==> src/rtl/acc_cpu_param_if.sv <==
// acc_cpu_param_if: program-load and debug-read port of the accumulator core.
// master drives prog_we/prog_addr/prog_data/dbg_addr; slave returns dbg_rdata.
interface acc_cpu_param_if #(
  parameter int DATA_W = 32,
  parameter int OPND_W = 16,
  parameter int ADDR_W = 4,
  parameter int PC_W   = 4
);
  logic              prog_we;
  logic [PC_W-1:0]   prog_addr;
  logic [OPND_W+2:0] prog_data;
  logic [ADDR_W-1:0] dbg_addr;
  logic [DATA_W-1:0] dbg_rdata;

  modport master (
    output prog_we, prog_addr, prog_data, dbg_addr,
    input  dbg_rdata
  );

  modport slave (
    input  prog_we, prog_addr, prog_data, dbg_addr,
    output dbg_rdata
  );
endinterface

==> src/rtl/acc_cpu_param.sv <==
// acc_cpu_param: parametrised single-accumulator core with run-control FSM.
// Ports: clk, rst (sync, active-high), start pulse, io (program load +
// debug dmem read), pc, acc, busy, halted, retired instruction count.
module acc_cpu_param #(
  parameter int DATA_W = 32,
  parameter int OPND_W = 16,
  parameter int ADDR_W = 4,
  parameter int PC_W   = 4,
  parameter int CNT_W  = 16
) (
  input  logic              clk,
  input  logic              rst,
  input  logic              start,
  acc_cpu_param_if.slave    io,
  output logic [PC_W-1:0]   pc,
  output logic [DATA_W-1:0] acc,
  output logic              busy,
  output logic              halted,
  output logic [CNT_W-1:0]  retired
);
  localparam int INSTR_W = OPND_W + 3;

  typedef enum logic [1:0] {
    S_IDLE,
    S_RUN,
    S_HALTED
  } state_t;

  typedef enum logic [2:0] {
    OP_LOAD  = 3'b000,
    OP_ADD   = 3'b001,
    OP_STORE = 3'b010,
    OP_BRZ   = 3'b011,
    OP_SUB   = 3'b100,
    OP_LOADI = 3'b101,
    OP_JMP   = 3'b110,
    OP_HALT  = 3'b111
  } op_t;

  state_t state;

  logic [INSTR_W-1:0] imem [2**PC_W];
  logic [DATA_W-1:0]  dmem [2**ADDR_W];

  logic [INSTR_W-1:0] instr;
  op_t                op;
  logic [OPND_W-1:0]  opnd;
  logic [ADDR_W-1:0]  a;
  logic [PC_W-1:0]    t;
  logic [DATA_W-1:0]  rd;
  logic [PC_W-1:0]    pc_inc;

  assign instr  = imem[pc];
  assign op     = op_t'(instr[2:0]);
  assign opnd   = instr[INSTR_W-1:3];
  assign a      = opnd[ADDR_W-1:0];
  assign t      = opnd[PC_W-1:0];
  assign rd     = dmem[a];
  assign pc_inc = pc + PC_W'(1);

  assign io.dbg_rdata = dmem[io.dbg_addr];

  assign busy   = (state == S_RUN);
  assign halted = (state == S_HALTED);

  always_ff @(posedge clk) begin
    if (rst) begin
      state   <= S_IDLE;
      pc      <= '0;
      acc     <= '0;
      retired <= '0;
    end else if (state == S_RUN) begin
      if (retired != '1)
        retired <= retired + CNT_W'(1);
      pc <= pc_inc;
      unique case (op)
        OP_LOAD:  acc <= rd;
        OP_ADD:   acc <= acc + rd;
        OP_STORE: dmem[a] <= acc;
        OP_BRZ:   if (acc == '0) pc <= t;
        OP_SUB:   acc <= acc - rd;
        OP_LOADI: acc <= DATA_W'(opnd);
        OP_JMP:   pc <= t;
        OP_HALT: begin
          pc    <= pc;
          state <= S_HALTED;
        end
      endcase
    end else begin
      // Write lands on the start edge too, so the first fetch sees it.
      if (io.prog_we)
        imem[io.prog_addr] <= io.prog_data;
      if (start) begin
        state   <= S_RUN;
        pc      <= '0;
        acc     <= '0;
        retired <= '0;
      end
    end
  end
endmodule

==> src/flat_wrapper.sv <==
// flat-port wrapper written by rule: the top's interface ports become plain ports
module acc_cpu_param_flat 
#(
  parameter int DATA_W = 32,
  parameter int OPND_W = 16,
  parameter int ADDR_W = 4,
  parameter int PC_W   = 4,
  parameter int CNT_W  = 16
)
  (clk, rst, start, pc, acc, busy, halted, retired, io_prog_we, io_prog_addr, io_prog_data, io_dbg_addr, io_dbg_rdata);
  acc_cpu_param_if #(.DATA_W(DATA_W), .OPND_W(OPND_W), .ADDR_W(ADDR_W), .PC_W(PC_W)) io_i ();
  input  logic clk;
  input  logic rst;
  input  logic start;
  output logic [PC_W-1:0] pc;
  output logic [DATA_W-1:0] acc;
  output logic busy;
  output logic halted;
  output logic [CNT_W-1:0] retired;
  input wire logic [$bits(io_i.prog_we)-1:0] io_prog_we;
  input wire logic [$bits(io_i.prog_addr)-1:0] io_prog_addr;
  input wire logic [$bits(io_i.prog_data)-1:0] io_prog_data;
  input wire logic [$bits(io_i.dbg_addr)-1:0] io_dbg_addr;
  output wire logic [$bits(io_i.dbg_rdata)-1:0] io_dbg_rdata;
  assign io_i.prog_we = io_prog_we;
  assign io_i.prog_addr = io_prog_addr;
  assign io_i.prog_data = io_prog_data;
  assign io_i.dbg_addr = io_dbg_addr;
  assign io_dbg_rdata = io_i.dbg_rdata;
  acc_cpu_param #(.DATA_W(DATA_W), .OPND_W(OPND_W), .ADDR_W(ADDR_W), .PC_W(PC_W), .CNT_W(CNT_W)) u_core (.clk(clk), .rst(rst), .start(start), .io(io_i), .pc(pc), .acc(acc), .busy(busy), .halted(halted), .retired(retired));
endmodule
==> config.mk <==
export PLATFORM = asap7
export DESIGN_NAME = acc_cpu_param_flat
export DESIGN_NICKNAME = d
export VERILOG_FILES = /design/src/rtl/acc_cpu_param_if.sv /design/src/rtl/acc_cpu_param.sv /design/src/flat_wrapper.sv
export SDC_FILE = /design/constraint.sdc
export NUM_CORES = 1
export LEC_CHECK = 0
export BUFFER_PORTS_ARGS = -buffer_cell BUFx3_ASAP7_75t_R
export CAP_MARGIN = 10
export CORE_ASPECT_RATIO = 2
export CORE_MARGIN = 1.5
export CORE_UTILIZATION = 55
export CORNER = BC
export CTS_BUF_LIST = BUFx8_ASAP7_75t_R
export CTS_CLUSTER_SIZE = 40
export DETAILED_ROUTE_END_ITERATION = 16
export PLACE_DENSITY_LB_ADDON = 0.25
export SLEW_MARGIN = 10
export SYNTH_ARGS = -nofsm -noshare
export SYNTH_HDL_FRONTEND = slang
export SYNTH_SLANG_ARGS = --single-unit
==> constraint.sdc <==
# times in ps, capacitances in fF
create_clock -name clk -period 630 [get_ports clk]
set_clock_uncertainty 15 [all_clocks]
set_input_delay 0 -clock clk [delete_from_list [all_inputs] [get_ports clk]]
set_output_delay 0 -clock clk [all_outputs]
set_load 1 [all_outputs]
Word-level counts from Yosys, hierarchy flattened. Memory sizes are Yosys's and may differ from the RTL's. A register that Yosys moved wholly into a read port is not among the register bits. Cells that the tools add are included.

Equal/unequal tests: 14. Muxes and demuxes: 23. Reductions and logical operators: 7. Add/subtract/negate cells: 4.

Operators by type and width (count): $pmux 32 s4 (1); $mux 32 (2); $mux 16 (3); $add 32x32->32 (1); $logic_not 32->1 (1); $sub 32x32->32 (1); $mux 4 (5); $add 16x1->16 const B (1); $ne 16x16->1 const B (1); $eq 3x3->1 const B (4); $pmux 4 s3 (1); $mux 1 (8); $reduce_and 2->1 (4); $eq 3x2->1 const B (2); $mux 2 (3); $ne 5x1->1 const B (1); $add 4x1->4 const B (1); $ne 2x1->1 const B (2); $eq 3x1->1 const B (1); $logic_not 3->1 (1); $eq 2x1->1 const B (1); $eq 2x2->1 const B (1); $ne 2x2->1 const B (1); $reduce_bool 2->1 (1).

Logic and storage cells: 54. Input bits: 31. Output and inout bits: 86. Memories: 2. Register bits: 54. RAM bits: 816.

Memories: u_core.dmem (depth 16, width 32, read ports 2, clocked after Yosys merged registers in 0, wr ports 1, line acc_cpu_param.sv:43) `logic [DATA_W-1:0] dmem [2**ADDR_W];`; u_core.imem (depth 16, width 19, read ports 1, clocked after Yosys merged registers in 1, wr ports 1, line acc_cpu_param.sv:42) `logic [INSTR_W-1:0] imem [2**PC_W];`.

Depth between registers and ports, before layout. Gate-level depths: netlist (run 1).

Word-level depth: 6. Mapped depth: 26. Gate-level depth less buffers: 20.

Worst setup path before layout (run 1). Ideal clock, no wire load.

Path kind: register to register. From: register (tool-made name). To: register u_core.acc[30]. Stages on the path, launching flop included: 26. Library setup time: 15.1 ps. Period minus slack after synthesis: 602.1 ps. Path buffers: 6. Arrival: 572.0 ps. Setup slack: 27.9 ps. Data required time: 599.9 ps. Cell sequence: DFFHQNx1 INVx1 AND2x2 AO222x2 OR3x1 BUFx3 NAND2x2 BUFx6f BUFx3 BUFx2 BUFx2 BUFx2 NAND2x1 OA211x2 AOI21x1 AND4x1 INVx1 OR5x1 OA31x2 XOR2x2 XNOR2x2 AND3x1 AND3x1 NAND2x1 AND5x1 AO31x2.

RTL lines: end signal: assignment (line acc_cpu_param.sv:77) `OP_LOAD: acc <= rd;`; end signal: assignment (line acc_cpu_param.sv:78) `OP_ADD: acc <= acc + rd;`; end signal: assignment (line acc_cpu_param.sv:81) `OP_SUB: acc <= acc - rd;`; end: declaration (line acc_cpu_param.sv:16) `output logic [DATA_W-1:0] acc,`.

==> impl_metrics.toml, run 1 <==
[worst_hold_path]
hold_class = "in -> reg"

[critical_path]
crit_top_cell = "BUFx6f"
cp_data_required_time_ps = 688
crit_fanout = 24
path_buf_inv = 4
cpLargestDelayFamily = "compound AO/OA/AOI/OAI gates"
cp_slowest_cell = "DFFHQNx3"
worstSetupStartpointType = "register"
cp_cell_sequence = "BUFx6f > BUFx6f > OR2x2 > OA211x2 > AO21x1 > AOI221x1 > AO21x2 > AND3x2 > BUFx3 > AO22x1 > OR4x1 > BUFx6f > OR3x1 > AO31x2 > OA21x2 > AND4x2 > NOR2x1 > AO32x1 > AO221x1 > AO21x2 > AND2x2 > OR5x1 > AO31x2"
max_stage_delay_ps = 55
crit_type = "reg -> reg"
worstSetupEndpointType = "register"
crit_arrival_ps = 695

[floorplan]
pin_count = 117
die_h_um = 55.7
die_area_um2 = 1640
die_x_um = 29.4
fp-row-count = 194
initial_core_util_pct = 55.5
fp.coreArea_um2 = 1380

[global_route]
grt_use_total_pct = 16.1
grt_pass1_wl_um = 32900
grt-ovfl-total = 0
grt_max_degree = 122
grt_pass1_vias = 55996

[clocking]
htree_levels = 3
cts_buffers = 91
clockRootBuffer = "BUFx8"
cts.path.max_buffers = 3
clock_latency_ps = 80
cts_tree = "built"
clock-sinks = 874
clk_pin_slew_ps = 13

[place]
port_buffers = 116
place.gp.congestion = 0.676
dp_hpwl_um = 15200
dp_cells = 6795

[timing]
setup_viol = 9
fin_tns_setup_ps = -32.6
slew_headroom_pct = -36.1
drv_slew = 80
fmax_ghz = 1.57
finalHoldViolCount = 0
rsz0062_at_grt = "yes"
holdWs_ps = 12.4
period_needed_ps = 637
fin_ws_ps = -7.02
fin_crit_sh_pct = 101
worstMarginPinSlew_ps = 435

[synthesis]
synthTopCellsByArea = "DFFHQNx1 33%, NAND2x1 9.5%, OA21x2 9.3%"
syn_area_per_cell_um2 = 0.121
ys_warn_count = 1
synth_top_area_share_pct = 33.3
synth_nets = 6359
synthFlopType = "DFFHQNx1"
synth_area_um2 = 765
synth_cells = 6327
synth-seq-cells = 874
synthAdderAreaFrac_pct = 0.267
synth_comb_area_leader = "compound AO/OA/AOI/OAI gates"
synth_simple_gate_area_share_pct = 25.5
ys_seq_area_share_pct = 33.3
synthXorXnorAreaFrac_pct = 1.60
synth_compound_area_share_pct = 30.9
yosysTopAreaCell = "DFFHQNx1"
yosys.cell_types.count = 48
async_reset_ff_share_pct = 0

[run_status]
violations = "max-slew violations, negative setup slack"
status = "finished, violations left"

[finish]
syn2layout_area_growth_pct = 9.70
insertedDiodeCount = 0
drive_above_1_share_pct = 36.8
finalNonFillerCells = 7278
fin_nets = 6757

[pwr]
leakage_uw = 0.562
pwr-share-clk_pct = 9.6
combPwrFrac_pct = 73.3
netSwitchingPower_uw = 7390
power.share.sequential_pct = 17.1
cellPowerDensity_nw_per_um2 = 20200
p_sw_share_pct = 43.5
ir_worst_vdd_mv = 10.5
power.internal_uw = 9580

[routing]
m2Wirelength_um = 6560
avgViaCountPerCell = 8.66
route.m3.wl_um = 12600
drc = 0
drtAntennaViolNets = 0
first_pass_iters = 4
wl_um = 23000
wl_per_cell_um = 3.15
drtIter0Drc = 1485
vias = 63034
wl_m4_um = 2560

[job]
maxCapViolCount = 0
timing repair:
action	in CTS	in global routing
setup buffers	1	31
pin swaps	2	54
resized for setup	8	48
cloned	0	3
setup endpoints to repair	7	18
endpoints found under the hold margin	358	0
hold buffers	286	0
kinds of logic (layout without fill, tap and decap cells):
logic type,Yosys count,in the layout
AND/OR/NAND/NOR,2178,2178
AO/OA/AOI/OAI,2147,2147
buffers and inverters,1037,1502
flip-flops,874,874
XOR/XNOR,76,76
adder cells (fa/ha/maj),15,15
Yosys cell counts, types with 14 or more instances:
master      n
DFFHQNx1  874
NAND2x1   832
OA21x2    694
BUFx2     565
AO21x1    492
OR3x1     454
INVx1     426
OA211x2   396
AND3x1    296
NOR2x1    257
AOI21x1   152
AND2x2    102
OAI21x1    95
AOI22x1    82
OR2x2      72
AO22x1     71
XNOR2x2    67
OR4x1      64
AND4x1     47
BUFx3      34
AO32x1     31
OAI22x1    30
OA22x2     29
AO221x1    24
OA31x2     19
AOI211x1   16
AND5x1     15
MAJx2      14
path summary, 6_finish.rpt:
check / start / end / slack [ps] / cells after the start
hold reg to reg: u_core.imem[1][17] / u_core.imem[1][17] / 31 / 2
hold / removal: io_prog_data[9] / u_core.imem[7][9] / 12 / 8
setup reg to reg: register / u_core.acc[30] / -7 / 23
setup / recovery: register / u_core.acc[30] / -7 / 23
worst min-delay path: stages:
cell and delay, ps:
BUFx2 10, BUFx2 12, BUFx2 12, BUFx3 11
BUFx2 12, BUFx2 12, BUFx2 24, AO21x1 21
final cells by class:
cell class / count / area (um2)
inverter: 428 / 18.8
clock buffer: 115 / 20.1
timing repair buffer: 914 / 81.5
multi-input combinational: 4416 / 447
sequential: 874 / 255
fill: 7423 / 539
tap: 486 / 14.2
clock inverter: 45 / 2.57
state kept, by name, indices dropped and copies added (netlist names), named ones only:
| signal | cells |
|---|---|
| u_core.acc | 32 |
| u_core.state | 2 |
| u_core.imem | 304 |
| u_core.retired | 16 |
| u_core.dmem | 512 |
| u_core.pc | 4 |
power by group through the flow:
stage | Sequential (uW) | Combinational, uW | Clock (uW)
floorplan | 2900 | 8600 | 0
global placement | 2960 | 11700 | 0
detailed placement | 2960 | 11800 | 0
CTS | 2900 | 11900 | 1630
global route | 2920 | 12700 | 1690
finish | 2900 | 12400 | 1630
through the flow:
stage	setup WS, ps	cell area (um2)	power, uW	utilization, %
after floorplan	27.9	765	11500	-
after global placement	-5.23	789	14700	57.3
after detailed placement	-5.67	789	14700	57.3
after CTS	0.0980	833	16400	60.5
after global routing	-9.52	839	17300	60.9
final	-7.02	839	17000	60.9
cells in the final DEF (no fill, tap or decap), drive strengths merged:
master	Yosys	routed
BUF	609	1029
DFFHQN	874	874
NAND2	833	833
OA21	694	694
AO21	492	492
INV	428	473
OR3	457	457
OA211	396	396
AND3	296	296
NOR2	258	258
AOI21	152	152
AND2	103	103
OAI21	95	95
AOI22	82	82
OR2	72	72
AO22	71	71
XNOR2	68	68
OR4	64	64
AND4	47	47
AO32	31	31
OAI22	30	30
OA22	29	29
AO221	24	24
OA31	19	19
AOI211	16	16
AND5	16	16
MAJ	14	14
NOR3	13	13
OR5	12	12
XOR2	8	8
NAND3	7	7
AO31	6	6
AO211	5	5
AOI221	3	3
AO222	2	2
FA	1	1
layer usage:
metal / vias to the layer above / global-route usage [%] / share of wire, %
M1: 22815 / - / -
M6: 24 / 0.0377 / 0.083
M3: 4675 / 38.0 / 55
M4: 772 / 2.98 / 11
M7: - / 0.361 / 0.30
M5: 26 / 5.34 / 4.9
M2: 34722 / 30.7 / 29
(Power assumes the default switching activity.)
==> inputs of run 2 (changes only) <==
--- a/config.mk
+++ b/config.mk
@@ -9,7 +9,7 @@
 export CAP_MARGIN = 10
 export CORE_ASPECT_RATIO = 2
 export CORE_MARGIN = 1.5
-export CORE_UTILIZATION = 55
+export CORE_UTILIZATION = 45
 export CORNER = BC
 export CTS_BUF_LIST = BUFx8_ASAP7_75t_R
 export CTS_CLUSTER_SIZE = 40
==> impl_metrics.toml, run 2 (synthesis gave the netlist of run 1 again) <==
[run_status]
status = "finished, violations left"
violations = "max-slew violations, negative setup slack"

[clocking]
cts.path.max_buffers = 3
htree_levels = 3
clk_pin_slew_ps = 13
cts_buffers = 93
clock_latency_ps = 81
cts_tree = "built"
clock-sinks = 874
clockRootBuffer = "BUFx8"

[global_route]
grt_pass1_wl_um = 34200
grt_pass1_vias = 54984
grt_use_total_pct = 14.1
grt-ovfl-total = 0
grt_max_degree = 126

[finish]
final_common_cell = "DFFHQNx1"
fillers = 8811
largest_reg_flops = 512
insertedDiodeCount = 0
final_cell_mix = "872 x DFFHQNx1, 828 x NAND2x1, 694 x OA21x2, 532 x BUFx3, 487 x AO21x1"
final_cell_area_um2 = 839
drive_above_1_share_pct = 36.5
finalNonFillerCells = 7276
syn2layout_area_growth_pct = 9.79
top_register = "u_core.dmem"
fin_nets = 6705
reg_top3 = "u_core.dmem x512, u_core.imem x304, u_core.acc x32"

[worst_hold_path]
min_from = "io_prog_data[11]"
holdPathStages = 8
hold_class = "in -> reg"
hold_path_end = "u_core.imem[4][11]"

[pwr]
power.share.sequential_pct = 16.7
leakage_uw = 0.564
netSwitchingPower_uw = 7590
ir_worst_vdd_mv = 8.50
p_sw_share_pct = 43.7
cellPowerDensity_nw_per_um2 = 20700
pwr-share-clk_pct = 9.4
power.internal_uw = 9790
combPwrFrac_pct = 73.9

[floorplan]
fp.coreArea_um2 = 1690
die_h_um = 61.3
initial_core_util_pct = 45.3
fp-row-count = 215
die_area_um2 = 1970
pin_count = 117
die_x_um = 32.1

[place]
place.gp.congestion = 0.621
place_area_um2 = 793
dp_cells = 6856
port_buffers = 116
dp_hpwl_um = 16000

[critical_path]
r2r-end = "u_core.acc[30]"
reg2reg_depth = 23
worstSetupEndpointType = "register"
crit_arrival_ps = 692
crit_type = "reg -> reg"
cp_slowest_cell = "DFFHQNx3"
cp_cell_sequence = "BUFx6f > AND2x2 > AO222x2 > OR3x4 > NAND2x2 > BUFx6f > BUFx6f > BUFx6f > AOI21x1 > AO22x1 > OR4x1 > OR5x1 > OR5x2 > BUFx3 > AOI211x1 > XNOR2x2 > OR2x2 > OAI21x1 > MAJx2 > MAJx2 > NAND3x1 > AND5x1 > AO31x2"
cp_data_required_time_ps = 685
max_stage_delay_ps = 63
crit_top_cell = "BUFx6f"
crit_fanout = 8
r2r_setup_slack_ps = -7
worstSetupStartpointType = "register"

[timing]
setup_viol = 7
fmax_ghz = 1.57
worstMarginPinSlew_ps = 320
rsz0062_at_grt = "yes"
fin_ws_ps = -7.29
drv_slew = 4
slew_headroom_pct = -0.125
period_needed_ps = 637
fin_crit_sh_pct = 101
fin_tns_setup_ps = -26.3
finalHoldViolCount = 0

[routing]
avgViaCountPerCell = 8.60
wl_um = 24300
drtIter0Drc = 1341
first_pass_iters = 5
wl_per_cell_um = 3.34
drtAntennaViolNets = 0
vias = 62590
drc = 0

[job]
maxCapViolCount = 0
run 2: area by class of cell:
type	instances	area [um2]	share of cell area [%]
inverters	428	18.8	2.24
clock buffers	114	19.9	2.38
clock inverters	46	2.81	0.335
flip-flops and latches	874	255	30.4
repair buffers	860	79.9	9.52
well taps	538	15.7	1.87
multi-input cells	4416	447	53.3
run 2: what timing repair did:
item / CTS / global route
gates cloned: 0 / 5
setup endpoints to repair: 6 / 18
resized for setup: 9 / 86
endpoints found under the hold margin: 353 / 0
pin swaps: 0 / 82
setup buffers: 2 / 40
hold buffers: 214 / 0
run 2: metrics by stage:
stage | util, % | total power, uW | hold WS (ps) | worst slack (ps)
6_report | 49.7 | 17400 | 12.8 | -7.29
5_1_grt | 49.7 | 17700 | 6.94 | -9.62
4_1_cts | 49.2 | 16700 | 0.489 | 0.334
3_5_place_dp | 46.9 | 15000 | 7.56 | -6.67
3_3_place_gp | 46.9 | 15000 | 7.24 | -4.53
2_1_floorplan | - | 11500 | -11.4 | 27.9
run 2: worst max path at each step:
stage	cells past startpoint	to	slack [ps]
2_1_floorplan	25	u_core.acc[30]	28
3_3_place_gp	23	u_core.acc[29]	-5
3_5_place_dp	23	u_core.acc[29]	-7
4_1_cts	25	u_core.acc[18]	0.3
5_1_grt	24	u_core.acc[30]	-10
6_report	23	u_core.acc[30]	-7
run 2: critical path: cells and delay by family (launching register included):
kind	cells	cell delay (ps)
and+or+nand+nor	9	263
AOI/OAI and AO/OA	6	99
buffers and inverters	5	93
DFF	1	63
adders and majority gates	2	49
xor gates and xnor gates	1	27
run 2: power by group through the flow:
stage               Combinational, uW  Clock (uW)  Sequential (uW)
floorplan                        8600           0             2900
global placement                12000           0             2960
detailed placement              12000           0             2960
CTS                             12100        1640             2900
global route                    13100        1700             2920
finish                          12800        1630             2900
run 2: per-layer routing:
| layer | global-route usage [%] | wire length (um) | share of wire (%) | vias up |
|---|---|---|---|---|
| M1 | - | - | - | 22709 |
| M2 | 27.1 | 7480 | 31 | 35128 |
| M3 | 33.9 | 13600 | 56 | 4114 |
| M4 | 2.24 | 2190 | 9.0 | 630 |
| M5 | 4.16 | 1060 | 4.4 | 7 |
| M6 | 0.00937 | 3 | 0.012 | 2 |
| M7 | 0.178 | 23 | 0.095 | - |
==> inputs of run 3 (changes only) <==
--- a/config.mk
+++ b/config.mk
@@ -6,9 +6,7 @@
 export NUM_CORES = 1
 export LEC_CHECK = 0
 export BUFFER_PORTS_ARGS = -buffer_cell BUFx3_ASAP7_75t_R
-export CAP_MARGIN = 10
 export CORE_ASPECT_RATIO = 2
-export CORE_MARGIN = 1.5
 export CORE_UTILIZATION = 45
 export CORNER = BC
 export CTS_BUF_LIST = BUFx8_ASAP7_75t_R
==> impl_metrics.toml, run 3 (synthesis gave the netlist of run 1 again) <==
[run_status]
status = "finished, violations left"
violations = "max-slew violations, negative setup slack"

[clocking]
clk_pin_slew_ps = 12
clock-sinks = 874
htree_levels = 3
clock_latency_ps = 79
cts_buffers = 95
cts_tree = "built"
cts.path.max_buffers = 3
clockRootBuffer = "BUFx8"

[global_route]
grt_use_total_pct = 14.6
grt_pass1_vias = 55165
grt_pass1_wl_um = 33500
grt_max_degree = 119
grt-ovfl-total = 0

[routing]
vias = 63114
drc = 0
first_pass_iters = 5
drtIter0Drc = 1332
avgViaCountPerCell = 8.58
drtAntennaViolNets = 0
wl_per_cell_um = 3.24
wl_um = 23800

[finish]
drive_above_1_share_pct = 37.1
reg_top3 = "u_core.dmem x512, u_core.imem x304, u_core.acc x32"
final_util_pct = 50.2
syn2layout_area_growth_pct = 10.9
fin_nets = 6774
insertedDiodeCount = 0
largest_reg_flops = 512
final_common_cell = "DFFHQNx1"
top_register = "u_core.dmem"
final_cell_mix = "872 x DFFHQNx1, 829 x NAND2x1, 694 x OA21x2, 573 x BUFx3, 488 x AO21x1"

[timing]
fin_ws_ps = -15.0
drv_slew = 37
finalHoldViolCount = 0
fin_crit_sh_pct = 102
setup_viol = 19
period_needed_ps = 645
rsz0062_at_grt = "yes"
slew_headroom_pct = -11.5
fmax_ghz = 1.55
worstMarginPinSlew_ps = 357
fin_tns_setup_ps = -164

[critical_path]
worstSetupStartpointType = "register"
crit_arrival_ps = 699
cp_slowest_cell = "DFFHQNx2"
cpLargestDelayFamily = "simple AND/OR/NAND/NOR gates"
path_buf_inv = 6
r2r_setup_slack_ps = -15
worstSetupEndpointType = "register"
cp_data_required_time_ps = 684
reg2reg_depth = 25
crit_fanout = 34
crit_top_cell = "BUFx3"
crit_type = "reg -> reg"
max_stage_delay_ps = 52
r2r-end = "u_core.acc[31]"

[floorplan]
fp.coreArea_um2 = 1690
fp-row-count = 215
die_h_um = 60.3
die_x_um = 31.1
die_area_um2 = 1880
pin_count = 117
initial_core_util_pct = 45.3

[place]
dp_hpwl_um = 15600
place.gp.congestion = 0.646
port_buffers = 116

[job]
maxCapViolCount = 0

[pwr]
cellPowerDensity_nw_per_um2 = 20700
leakage_uw = 0.573
ir_worst_vdd_mv = 10.5

[worst_hold_path]
holdPathStages = 8
min_from = "io_prog_data[1]"
hold_class = "in -> reg"
hold_path_end = "u_core.imem[7][1]"
## run 3: cell count changes in the layout (fill, tap and decap cells not counted), sizes merged
cell / change
BUF: +76
INV: +1
## run 3: how the worst max path moves through the flow
stage	startpoint	endpoint	slack (ps)	depth (start not counted)
5_1_grt	register	u_core.acc[31]	-19	24
2_1_floorplan	register	u_core.acc[30]	28	25
3_5_place_dp	register	u_core.acc[29]	-21	23
4_1_cts	register	u_core.acc[31]	-2	23
3_3_place_gp	register	u_core.acc[29]	-20	23
6_report	register	u_core.acc[31]	-15	25
## run 3: metal layers
| metal | global-route usage (%) | wire length [um] | up-vias | part of all wire, % |
|---|---|---|---|---|
| M7 | 0.0555 | 10 | - | 0.042 |
| M6 | 0.00330 | 0 | 4 | 0 |
| M5 | 3.62 | 824 | 6 | 3.5 |
| M4 | 2.28 | 2200 | 532 | 9.3 |
| M3 | 35.2 | 13400 | 4124 | 56 |
| M2 | 28.4 | 7340 | 35594 | 31 |
| M1 | - | - | 22854 | - |
## run 3: timing repair
item | 4_1_cts | 5_1_grt
setup buffers | 20 | 48
hold buffers | 221 | 0
endpoints found under the setup margin | 13 | 21
gates cloned | 1 | 9
pin swaps | 8 | 33
resized for setup | 32 | 64
hold endpoints to repair | 353 | 0
## run 3: stage by stage
step	area, um2	std cells	total power (uW)	setup WS, ps	hold slack, ps
finish	848	7353	17600	-15.0	14.5
global route	848	7353	17900	-19.2	9.22
CTS	839	7296	16900	-2.47	0.214
detailed placement	795	6884	15000	-20.8	7.51
global placement	795	6884	15000	-19.8	7.12
floorplan	765	6327	11500	27.9	-11.4
## run 3: area by class of cell
class,instances,area (um2)
inverter,428,18.8
clock inverter,47,2.81
sequential,874,255
timing repair buffer,927,86.6
tap,538,15.7
clock buffer,123,21.5
multi-input combinational,4416,447
fill,8918,842
## run 3: worst register-to-register path: stages (launching register included)
cell and delay, ps:
DFFHQNx2 52, BUFx3 23, AND2x2 15, AO21x1 15, AO222x2 28, OR3x4 37, BUFx3 23, BUFx6f 18
BUFx12f 61, AO21x1 34, OAI21x1 8, AOI22x1 11, AND4x2 22, BUFx3 19, BUFx3 16, AND2x2 19
AOI21x1 15, AOI211x1 14, OR4x1 32, OR3x1 25, OR3x1 24, OR3x1 23, OAI21x1 20, AO21x1 24
AND3x1 21, OA31x2 20
## run 3: power breakdown
| group | leakage [uW] | total, uW | switching, uW | internal (uW) |
|---|---|---|---|---|
| Sequential | 0.132 | 2890 | 314 | 2580 |
| Combinational | 0.421 | 13000 | 6470 | 6500 |
| Clock | 0.0201 | 1700 | 798 | 900 |
